==> src/rtl/div_unit.sv <==
// Iterative radix-2 restoring divider for RV32IM DIV/DIVU/REM/REMU.
// One quotient bit per cycle; divide-by-zero and signed overflow bypass the loop.
module div_unit #(
  parameter int unsigned XLEN = 32
) (
  input  logic            clk,
  input  logic            reset,
  input  logic            start,
  input  logic [4:0]      select,
  input  logic [XLEN-1:0] data1,
  input  logic [XLEN-1:0] data2,
  output logic [XLEN-1:0] result,
  output logic            busy,
  output logic            done
);

  // Shared with the alu's select decoding.
  localparam logic [4:0] SelDiv  = 5'd12;
  localparam logic [4:0] SelDivu = 5'd13;
  localparam logic [4:0] SelRem  = 5'd14;
  localparam logic [4:0] SelRemu = 5'd15;

  localparam int unsigned CntW = $clog2(XLEN);

  typedef enum logic [1:0] {StIdle, StCalc, StSign, StFast} state_e;

  state_e            state_q, state_d;
  logic [CntW-1:0]   count_q;
  logic [XLEN-1:0]   quot_q;
  logic [XLEN:0]     rem_q;
  logic [XLEN-1:0]   divisor_q;
  logic [4:0]        op_q;
  logic              sign1_q, sign2_q;
  logic [XLEN-1:0]   result_q;
  logic              done_q;

  logic              sel_valid, sel_signed, sel_div;
  logic              accept, div_zero, overflow, take_fast;
  logic [XLEN-1:0]   abs1, abs2, fast_val;
  logic [XLEN+1:0]   rem_shift, diff;
  logic              fits;
  logic [XLEN-1:0]   quot_step;
  logic [XLEN:0]     rem_step;
  logic [XLEN-1:0]   sign_val;

  // Operand decode on the accepting edge
  always_comb begin
    sel_valid  = (select == SelDiv) || (select == SelDivu) ||
                 (select == SelRem) || (select == SelRemu);
    sel_signed = (select == SelDiv) || (select == SelRem);
    sel_div    = (select == SelDiv) || (select == SelDivu);
    accept     = (state_q == StIdle) && start && sel_valid;
    div_zero   = (data2 == '0);
    overflow   = sel_signed && (data1 == {1'b1, {(XLEN-1){1'b0}}}) && (data2 == '1);
    take_fast  = div_zero || overflow;
    abs1       = (sel_signed && data1[XLEN-1]) ? (~data1 + 1'b1) : data1;
    abs2       = (sel_signed && data2[XLEN-1]) ? (~data2 + 1'b1) : data2;
    if (div_zero) begin
      fast_val = sel_div ? '1 : data1;
    end else begin
      // Signed overflow: DIV returns the most negative value, REM returns zero.
      fast_val = (select == SelDiv) ? data1 : '0;
    end
  end

  // One restoring shift-subtract step; extra top bit keeps the compare exact
  always_comb begin
    rem_shift = {rem_q, quot_q[XLEN-1]};
    diff      = rem_shift - {2'b00, divisor_q};
    fits      = ~diff[XLEN+1];
    quot_step = {quot_q[XLEN-2:0], fits};
    rem_step  = fits ? diff[XLEN:0] : rem_shift[XLEN:0];
  end

  always_comb begin
    sign_val = '0;
    unique case (op_q)
      SelDiv:  sign_val = (sign1_q ^ sign2_q) ? (~quot_q + 1'b1) : quot_q;
      SelDivu: sign_val = quot_q;
      SelRem:  sign_val = sign1_q ? (~rem_q[XLEN-1:0] + 1'b1) : rem_q[XLEN-1:0];
      SelRemu: sign_val = rem_q[XLEN-1:0];
      default: sign_val = '0;
    endcase
  end

  always_ff @(posedge clk) begin
    if (reset) begin
      state_q <= StIdle;
    end else begin
      state_q <= state_d;
    end
  end

  always_comb begin
    state_d = state_q;
    unique case (state_q)
      StIdle: if (accept) state_d = take_fast ? StFast : StCalc;
      StCalc: if (count_q == CntW'(XLEN - 1)) state_d = StSign;
      StSign: state_d = StIdle;
      StFast: state_d = StIdle;
      default: state_d = StIdle;
    endcase
  end

  always_comb begin
    busy   = (state_q != StIdle);
    done   = done_q;
    result = result_q;
  end

  always_ff @(posedge clk) begin
    if (reset) begin
      count_q   <= '0;
      quot_q    <= '0;
      rem_q     <= '0;
      divisor_q <= '0;
      op_q      <= '0;
      sign1_q   <= 1'b0;
      sign2_q   <= 1'b0;
      result_q  <= '0;
      done_q    <= 1'b0;
    end else begin
      done_q <= 1'b0;
      unique case (state_q)
        StIdle: begin
          if (accept) begin
            op_q      <= select;
            sign1_q   <= sel_signed && data1[XLEN-1];
            sign2_q   <= sel_signed && data2[XLEN-1];
            count_q   <= '0;
            rem_q     <= '0;
            divisor_q <= abs2;
            // Fast path parks its answer in the quotient register
            quot_q    <= take_fast ? fast_val : abs1;
          end
        end
        StCalc: begin
          quot_q  <= quot_step;
          rem_q   <= rem_step;
          count_q <= count_q + 1'b1;
        end
        StSign: begin
          result_q <= sign_val;
          done_q   <= 1'b1;
        end
        StFast: begin
          result_q <= quot_q;
          done_q   <= 1'b1;
        end
        default: ;
      endcase
    end
  end

endmodule

==> config.mk <==
export PLATFORM = ihp-sg13g2
export DESIGN_NAME = div_unit
export DESIGN_NICKNAME = d
export VERILOG_FILES = /design/src/rtl/div_unit.sv
export SDC_FILE = /design/constraint.sdc
export NUM_CORES = 1
export LEC_CHECK = 0
export BUFFER_PORTS_ARGS = -buffer_cell sg13g2_buf_1
export CAP_MARGIN = 20
export CELL_PAD_IN_SITES_DETAIL_PLACEMENT = 0
export CELL_PAD_IN_SITES_GLOBAL_PLACEMENT = 1
export CORE_ASPECT_RATIO = 0.5
export CORE_MARGIN = 22
export CORE_UTILIZATION = 40
export CTS_BUF_LIST = sg13g2_buf_16
export CTS_CLUSTER_SIZE = 5
export DETAILED_ROUTE_END_ITERATION = 6
export GPL_TIMING_DRIVEN = 0
export PLACE_DENSITY_LB_ADDON = 0.1
export SETUP_SLACK_MARGIN = 0.15
export SLEW_MARGIN = 0
export SYNTH_ARGS = -nofsm -noshare
export SYNTH_HDL_FRONTEND = slang
export SYNTH_SLANG_ARGS = --single-unit
==> constraint.sdc <==
create_clock -name clk -period 3.2 [get_ports clk]
set_input_delay 0.96 -clock clk [delete_from_list [all_inputs] [get_ports clk]]
set_output_delay 0.96 -clock clk [all_outputs]
set_load 0.03 [all_outputs]
==> metrics, run 1 <==
status=finished, violations left; failing checks=max-fanout violations; DP HPWL=approximately 58 mm; GPL Wtd Cong=0.507; antenna-violating nets left=0; final hold slack=about 280 ps; Sequential Power Share=37.9%; H-tree levels=5; flop-to-flop setup slack=350 ps; clock power share=46.8%; setup TNS=0 ps; Most used DFF post-synth=dfrbpq_1; clock sink total=144; Min-Delay Endpoint=op_q[4]; CP endpoint kind=register; TritonCTS clock tree=built; row cnt=44; first-pass GRT wire length=104 mm; Max FO, Critical Path=8; NetSw=1.50 mW; IO Count=106; Tap Cells=0; RSZ-0062 raised after global routing=true; nets=~2300; initial antenna violation count=0; detailed-route DRC error count=0; HP Start=op_q[4]; largest cells by area after synthesis=dfrbpq_1 31%, o21ai_1 8.4%, nor2_1 6.4%, buf_1 5.7%, nand2_1 5.2%; Slew Viols, Final=0; Max-Slew Margin vs Limit=83.7%; Critical R2R Capture=rem_q[20]; fmax=339 MHz; Cell variety after synth=38; Final Util=49.5%; initial core utilization=between 40% and 50%; WP data arrival=~3100 ps; Period Utilization, post-route=92.2%; # setup viols final=0; Core Box Area=0.0563 mm^2; Max Cap Viol=0; Min-Delay Path Depth=2; Int Pwr=around 5 mW; # diodes=0; Hold Violations, Final=0; Die X=roughly 380 um; global-route usage over all layers=11.3%; register area share after synthesis=a little under a third; drt total wl=71.1 mm; Synth Register Bits=~140; post-synthesis cell count=1836; initial detailed-routing violation count=857; Yosys top cell by area=dfrbpq_1; Clock Tree Buf Depth=3; PortBufs=approximately 80; critical path type=in2reg; die area=0.0816 mm^2; area delta synth->final=21.6%; VDD IR max=6410 uV; Yosys warning total=1; TritonRoute pass-1 iters=5; Comb pwr share=~15%; share of cells above drive strength 1=7.44%; pwr dens=237 mW/mm^2; Worst-Margin Slew=410 ps; worst r2r src=rem_q[1]; CTS Hold Bufs=0; syn_area_per_cell=approximately 12 um^2; Vias/cell=6.07; vias in the first global route=13800; final worst path period need=2950 ps; largest net degree at the start of global routing=17; Worst-path clk slew=20 ps; Setup Skew=7.03 ps; Hold Crit Class=reg2reg; via count=around 14000; worst r2r path cells=21; Netlist Area Pre-Place=0.0229 mm^2; Worst-Skew Late Latency=300 ps; startpoint types=input port; pins over their fanout limit=1; post-synth top area share=30.8%; root buf cell=buf_16; CTS Buf Count=between 40 and 50; chip height=213 um; WL/cell=approximately 32 um; Req. time, crit path=3370 ps; Lkg Pwr=1890 nW; Fillers=around 3500; Net Sw Frac=between 20% and 30%; total gr overflow=0
power by group through the flow:
stage	sequential, mW	clock, mW	combinational (mW)
2_1_floorplan	2.52	0	0.658
3_3_place_gp	2.52	0	0.915
3_5_place_dp	2.52	0	0.959
4_1_cts	2.51	3.11	0.974
5_1_grt	2.51	3.20	1.10
6_report	2.51	3.10	1.01
metal layers:
metal / part of all wire, % / track usage, % / wire length [um] / vias up
Metal5: 0.22 / 0.0578 / 156 / -
Metal4: 3.9 / 0.275 / 2750 / 8
Metal3: 49 / 20.2 / 35000 / 369
Metal2: 47 / 25.3 / 33100 / 6332
Metal1: - / - / - / 6931
cell families (layout without fill, tap and decap cells):
family / after synthesis / after routing / synth area share [%]
AND/OR/NAND/NOR: 865 / 865 / 34.0
AO/OA/AOI/OAI: 397 / 397 / 16.8
buffers and inverters: 316 / 583 / 11.2
flip-flops: 144 / 144 / 30.8
XOR/XNOR: 110 / 110 / 6.96
multiplexers: 3 / 3 / 0.237
other: 1 / 144 / 0.0317
synthesized netlist by cell type (38+ instances only):
| cell type | number |
|---|---|
| nand2b_1 | 65 |
| buf_1 | 180 |
| inv_1 | 74 |
| nor2b_1 | 39 |
| o21ai_1 | 212 |
| dfrbpq_1 | 144 |
| nor2_1 | 201 |
| a21oi_1 | 117 |
| nand3_1 | 102 |
| nand2_1 | 164 |
| xnor2_1 | 79 |
| nor3_1 | 85 |
| and2_1 | 44 |
| or4_1 | 38 |
sequential cells by signal, summed over array words and instances, names as in the netlist:
register and cells:
sign1_q 1, state_q 2, op_q 5, quot_q 32
sign2_q 1, done 1, result 32, divisor_q 32
count_q 5, rem_q 33
per-stage QoR:
step	setup WS, ps	total power [mW]	instances	instance area [um^2]
3_3_place_gp	-304	3.44	2060	24600
2_1_floorplan	217	3.18	1979	24000
5_1_grt	119	6.81	2246	27900
4_1_cts	157	6.59	2238	27700
6_report	251	6.61	2246	27900
3_5_place_dp	-768	3.48	2167	25300
critical path, cell delays in order:
cell,delay [ps]
buf_2,80
or4_1,220
or4_1,170
buf_2,110
nor4_2,160
and3_1,160
buf_4,100
nand3_1,90
buf_4,110
nor4_2,150
a21oi_2,70
buf_8,110
buf_8,80
buf_1,160
o21ai_1,150
nand3_1,140
a21oi_1,100
how the worst max path moves through the flow:
| stage | cells past startpoint | startpoint | to | slack, ps |
|---|---|---|---|---|
| after floorplan | 18 | data1[1] | quot_q[23] | 220 |
| after global placement | 17 | data1[1] | quot_q[11] | -300 |
| after detailed placement | 20 | data1[1] | quot_q[23] | -770 |
| after CTS | 21 | rem_q[1] | rem_q[20] | 160 |
| after global routing | 21 | rem_q[1] | rem_q[20] | 120 |
| final | 17 | data1[1] | quot_q[31] | 250 |
timing repair:
action                                  CTS  global route
endpoints found under the setup margin   54            53
gates resized for setup                   7            21
setup buffers                             6             8
hold endpoints to repair                  0             0
pin swaps                                 4            12
cells in the final DEF, fill, tap and decap left out, drive strengths merged, types with 39 or more instances in the layout:
cell,synthesis,layout
o21ai,212,212
nand2,166,166
buf,241,492
and2,44,44
dfrbpq,144,144
nor2,210,210
nand3,102,102
a21oi,119,119
tiehi,1,144
inv,75,91
nor3,97,97
nand2b,66,66
nor2b,39,39
xnor2,79,79
area by class of cell:
type                            count  area, um^2  share of cell area, %
Clock buffer                       49        2220                   7.97
Sequential cell                   144        7050                   25.3
Timing Repair Buffer              202        1550                   5.58
Tie cell                          144        1050                   3.75
Multi-Input combinational cell   1375       13300                   47.8
Inverter                           75         410                   1.47
Clock inverter                     16        87.1                  0.312
Buffer                            241        2170                   7.77
Note: power is estimated with default switching activity, not from simulation.
==> inputs of run 2 (changes only) <==
GPL_TIMING_DRIVEN = unset   (was 0)
==> run 2 against run 1 <==
The flow still finishes with violations (max-fanout violations). Global-route usage down 1.7 points. Clock power about the same. Critical path type unchanged. Largest power group unchanged. Sequential share of layout area up 1.6 points. Highest routed layer unchanged. Worst hold slack worse by 3.8 ps. Via count decreased by 6.4%.
==> metrics, run 2 (same netlist as run 1, synthesis figures left out) <==
largest reg by FF count=rem_q; Period Utilization, post-route=about 91%; global-route usage over all layers=9.63%; antenna-violating nets left=0; Worst-path clk slew=20 ps; max reg flops=33; Max-Slew Margin vs Limit=between 70% and 80%; Sequential Power Share=39.5%; pwr dens=roughly 240 mW/mm^2; RSZ-0062 raised after global routing=false; Routed Metal2 length=30.0 mm; area delta synth->final=14.5%; Cell Count, Final, Fillers Out=2084; Req. time, crit path=~3400 ps; drt total wl=60.2 mm; chip height=213 um; initial core utilization=40.7%; Die X=383 um; detailed-route DRC error count=0; Tap Cells=0; area of the multi-input gates=~0.013 mm^2; CTS Hold Bufs=0; H-tree levels=5; Max FO, Critical Path=8; flip-flop and latch area=0.00705 mm^2; most common library cell in the layout ignoring fill and taps=buf_1; row cnt=44; vias in the first global route=12900; flop-to-flop setup slack=about 450 ps; placed cell area=0.0239 mm^2; setup TNS=0 ps; failing checks=max-fanout violations; Worst-Margin Slew=532 ps; GPL Wtd Cong=0.501; # setup viols final=0; HP Start=op_q[4]; initial detailed-routing violation count=slightly below 700; critical path type=in2reg; critical path cell sequence=buf_1 -> or4_1 -> or4_1 -> nor4_2 -> and3_1 -> nand3_1 -> buf_1 -> nor4_2 -> buf_2 -> a21oi_2 -> nand2_2 -> buf_2 -> o21ai_1 -> a21oi_1 -> nor4_1; via count=12800; fmax=between 300 and 400 MHz; status=finished, violations left; Fillers=3585; crit path from=data1[2]; highest-count cells in the layout ignoring fill and taps=259 x buf_1, 212 x o21ai_1, 201 x nor2_1; Comb pwr share=12.8%; worst r2r src=rem_q[17]; die area=around 0.082 mm^2; root buf cell=buf_16; final worst path period need=~2900 ps; share of cells above drive strength 1=4.99%; CP endpoint kind=register; Min-Delay Path Depth=2; Clock Tree Buf Depth=3; Worst path top cell family by delay=simple AND/OR/NAND/NOR gates; IO Count=around 110; Min-Delay Endpoint=op_q[4]; CTS Buf Count=49; Lkg Pwr=1970 nW; Hold Violations, Final=0; initial antenna violation count=0; TritonCTS clock tree=built; first-pass GRT wire length=91.4 mm; NetSw=between 1 and 1.5 mW; Design Area, Final=0.0263 mm^2; pins over their fanout limit=1; largest net degree at the start of global routing=17; # diodes=0; WL/cell=28.9 um; VDD IR max=approximately 4700 uV; clock sink total=144; Worst-Skew Late Latency=300 ps; worst r2r path cells=15; Net Sw Frac=between 20 and 25%; Vias/cell=6.13; Int Pwr=5.04 mW; nets=2142; fin worst setup slack=between 200 and 300 ps; clock power share=a little under half; slowest cell on the critical path=or4_1; Hold Crit Class=reg2reg; WP data arrival=3070 ps; Core Box Area=0.0563 mm^2; final hold slack=276 ps; total gr overflow=0; Setup Skew=7.52 ps; DP HPWL=49.3 mm; Max Cap Viol=0; CP max stage delay=210 ps; Metal4 routed WL=1.37 mm; Metal3 wire length=28.8 mm; placed cell count=2016; Critical R2R Capture=rem_q[18]; PortBufs=105; Slew Viols, Final=0; startpoint types=input port; TritonRoute pass-1 iters=5; worst path buffer plus inverter count=4; Placement Setup Slack=-86.8 ps
run 2: power groups by stage:
| stage | Sequential (mW) | Combinational [mW] | Clock [mW] |
|---|---|---|---|
| after floorplan | 2.52 | 0.658 | 0 |
| after global placement | 2.55 | 0.795 | 0 |
| after detailed placement | 2.56 | 0.807 | 0 |
| after CTS | 2.54 | 0.812 | 3.09 |
| after global routing | 2.54 | 0.910 | 3.19 |
| final | 2.54 | 0.824 | 3.07 |
run 2: per-layer routing:
| metal | share of wire, % | vias to the layer above | track usage (%) |
|---|---|---|---|
| Metal3 | 48 | 292 | 16.7 |
| Metal4 | 2.3 | 4 | 0.0898 |
| Metal5 | 0.060 | - | 0 |
| Metal2 | 50 | 5865 | 22.4 |
| Metal1 | - | 6612 | - |
run 2: cell type report:
type	count	area share, %
Tie cell	144	3.98
Inverter	75	1.56
Clock buffer	49	8.46
Clock inverter	16	0.332
Sequential cell	144	26.9
Timing Repair Buffer	281	8.19
Multi-Input combinational cell	1375	50.6
run 2: worst register-to-register path, delay by kind of cell (launching register included):
kind	cells	stage delay, ps
xor gates and xnor gates	1	110
DFF	1	300
AOI/OAI and AO/OA	5	820
buffers and inverters	3	400
and+or+nand+nor	6	1010
run 2: through the flow:
stage               utilization (%)  power, mW
CTS                            46.6       6.44
global placement               42.5       3.35
global route                   46.7       6.64
detailed placement             42.5       3.36
floorplan                         -       3.18
finish                         46.7       6.43
run 2: timing repair:
action,CTS,global route
setup endpoints to repair,0,20
resized for setup,0,1
setup buffers,0,3
run 2: worst max-delay path by stage:
stage | slack (ps) | end | cells past startpoint
after floorplan | 220 | quot_q[23] | 18
after global placement | -70 | quot_q[10] | 14
after detailed placement | -90 | quot_q[10] | 14
after CTS | 240 | quot_q[10] | 14
after global routing | 180 | rem_q[17] | 15
final | 290 | quot_q[10] | 15
==> inputs of run 3 (changes only) <==
PLACE_DENSITY_LB_ADDON = 0.15   (was 0.1)
==> run 3 against run 2 <==
The run still ends with max-fanout violations unresolved. Clock skew grew 5.7 ps. Core utilization grew 0.13 points. Cell count grew 0.14%. Largest cell class unchanged.
==> metrics, run 3 (same netlist as run 1, synthesis figures left out) <==
status=finished, violations left; failing checks=max-fanout violations; setup TNS=0 ps; critical path cell sequence=buf_1 -> or4_1 -> or4_1 -> nor4_2 -> and3_1 -> nand3_1 -> or3_1 -> o21ai_1 -> nor2_2 -> a22oi_1 -> a221oi_1 -> a21oi_1 -> nor2_1; CTS Hold Bufs=0; Core Box Area=0.0563 mm^2; worst r2r src=rem_q[17]; Die X=383 um; critical path type=in2reg; initial detailed-routing violation count=654; WP data arrival=3010 ps; total gr overflow=0; clock sink total=144; fin worst setup slack=368 ps; startpoint types=input port; Critical R2R Capture=rem_q[9]; flip-flop and latch area=between 0.007 and 0.008 mm^2; slowest cell on the critical path=o21ai_1; drt total wl=59.8 mm; RSZ-0062 raised after global routing=false; GR Layer Usage Metal3=16.5%; IO Count=106; die area=0.0816 mm^2; PortBufs=105; CP endpoint kind=register; nets=2145; final worst path period need=2830 ps; via count=12600; Min-Delay Path Depth=2; Max-Slew Margin vs Limit=78.4%; DP HPWL=48.9 mm; vias in the first global route=13000; initial core utilization=40.7%; grt peak-use layer=Metal2; Design Area, Final=around 0.026 mm^2; chip height=213 um; root buf cell=buf_16; row cnt=between 40 and 50; Metal4 global-route usage=0.0475%; Worst-path clk slew=20 ps; worst r2r path cells=15; flop-to-flop setup slack=460 ps; Period Utilization, post-route=between 80% and 90%; TritonCTS clock tree=built; share of cells above drive strength 1=5.32%; fmax=353 MHz; Fillers=3559; final hold slack=between 200 and 300 ps; placed cell area=0.0240 mm^2; H-tree levels=5; Hold Crit Class=reg2reg; CP max stage delay=roughly 300 ps; largest net degree at the start of global routing=17; global-route usage over all layers=9.64%; antenna-violating nets left=0; Slew Viols, Final=0; CTS Buf Count=49; Lkg Pwr=between 1500 and 2000 nW; initial antenna violation count=0; # setup viols final=0; pins over their fanout limit=1; Max Cap Viol=0; Worst-Margin Slew=541 ps; Crit path top cell by count=or4_1; HP Start=op_q[4]; Min-Delay Endpoint=op_q[4]; TritonRoute pass-1 iters=5; max reg flops=33; Vias/cell=6.05; most common library cell in the layout ignoring fill and taps=buf_1; # diodes=0; GPL Wtd Cong=0.498; Pwr Total=about 6.4 mW; Metal2 Use GR=~23%; first-pass GRT wire length=between 90 and 100 mm; Placement Setup Slack=76.2 ps; largest reg by FF count=rem_q; pwr dens=243 mW/mm^2; highest-count cells in the layout ignoring fill and taps=255 x buf_1, 212 x o21ai_1, 201 x nor2_1; Hold Violations, Final=0; Post-CTS Setup Inserts=0; Max FO, Critical Path=6; detailed-route DRC error count=0; Setup Skew=13.2 ps; Clock Tree Buf Depth=3; VDD IR max=approximately 11000 uV; Worst-Skew Late Latency=300 ps; area delta synth->final=14.9%; area of the multi-input gates=0.0133 mm^2; WL/cell=around 29 um; Resized cells post-CTS=0; Req. time, crit path=~3400 ps; Tap Cells=0
run 3: cell types whose count changed in the layout (fill, tap and decap cells not counted):
cell	previous run	this run
buf_4	0	10
buf_8	5	4
buf_2	17	15
buf_1	259	255
run 3: report_power, final:
group	internal [mW]	switching, mW
logic	0.288	0.502
registers	2.50	0.0418
clock network	2.23	0.841
total	5.01	1.39
run 3: critical path, delay by kind of cell:
kind / cells / cell delay (ps)
compound gates: 4 / 590
buf+inv: 1 / 80
simple gates: 8 / 1360
run 3: stage by stage:
step | instances | util (%)
after CTS | 2087 | 46.8
final | 2087 | 46.8
after global placement | 2022 | 42.7
after detailed placement | 2022 | 42.7
after global routing | 2087 | 46.8
after floorplan | 1979 | -
run 3: how the worst max path moves through the flow:
stage          cells after the start  slack [ps]    endpoint          from
6_report                          13         370  quot_q[27]      data1[2]
5_1_grt                           15         150    rem_q[9]  divisor_q[5]
4_1_cts                           13         410  quot_q[27]      data1[2]
3_5_place_dp                      13          80  quot_q[27]      data1[2]
3_3_place_gp                      13         140  quot_q[27]      data1[2]
2_1_floorplan                     18         220  quot_q[23]      data1[1]
run 3: layout make-up:
class	instances	share of cell area, %
inverters	75	1.56
clock inverters	16	0.331
clock buffers	49	8.44
multi-input cells	1375	50.5
repair buffers	284	8.45
flip-flops and latches	144	26.8
tie cells	144	3.97
run 3: layer usage:
| metal | wire (um) | vias to the layer above | part of all wire, % |
|---|---|---|---|
| Metal5 | 4 | - | 0.0067 |
| Metal3 | 28400 | 245 | 47 |
| Metal4 | 1570 | 4 | 2.6 |
| Metal2 | 29900 | 5749 | 50 |
| Metal1 | - | 6621 | - |
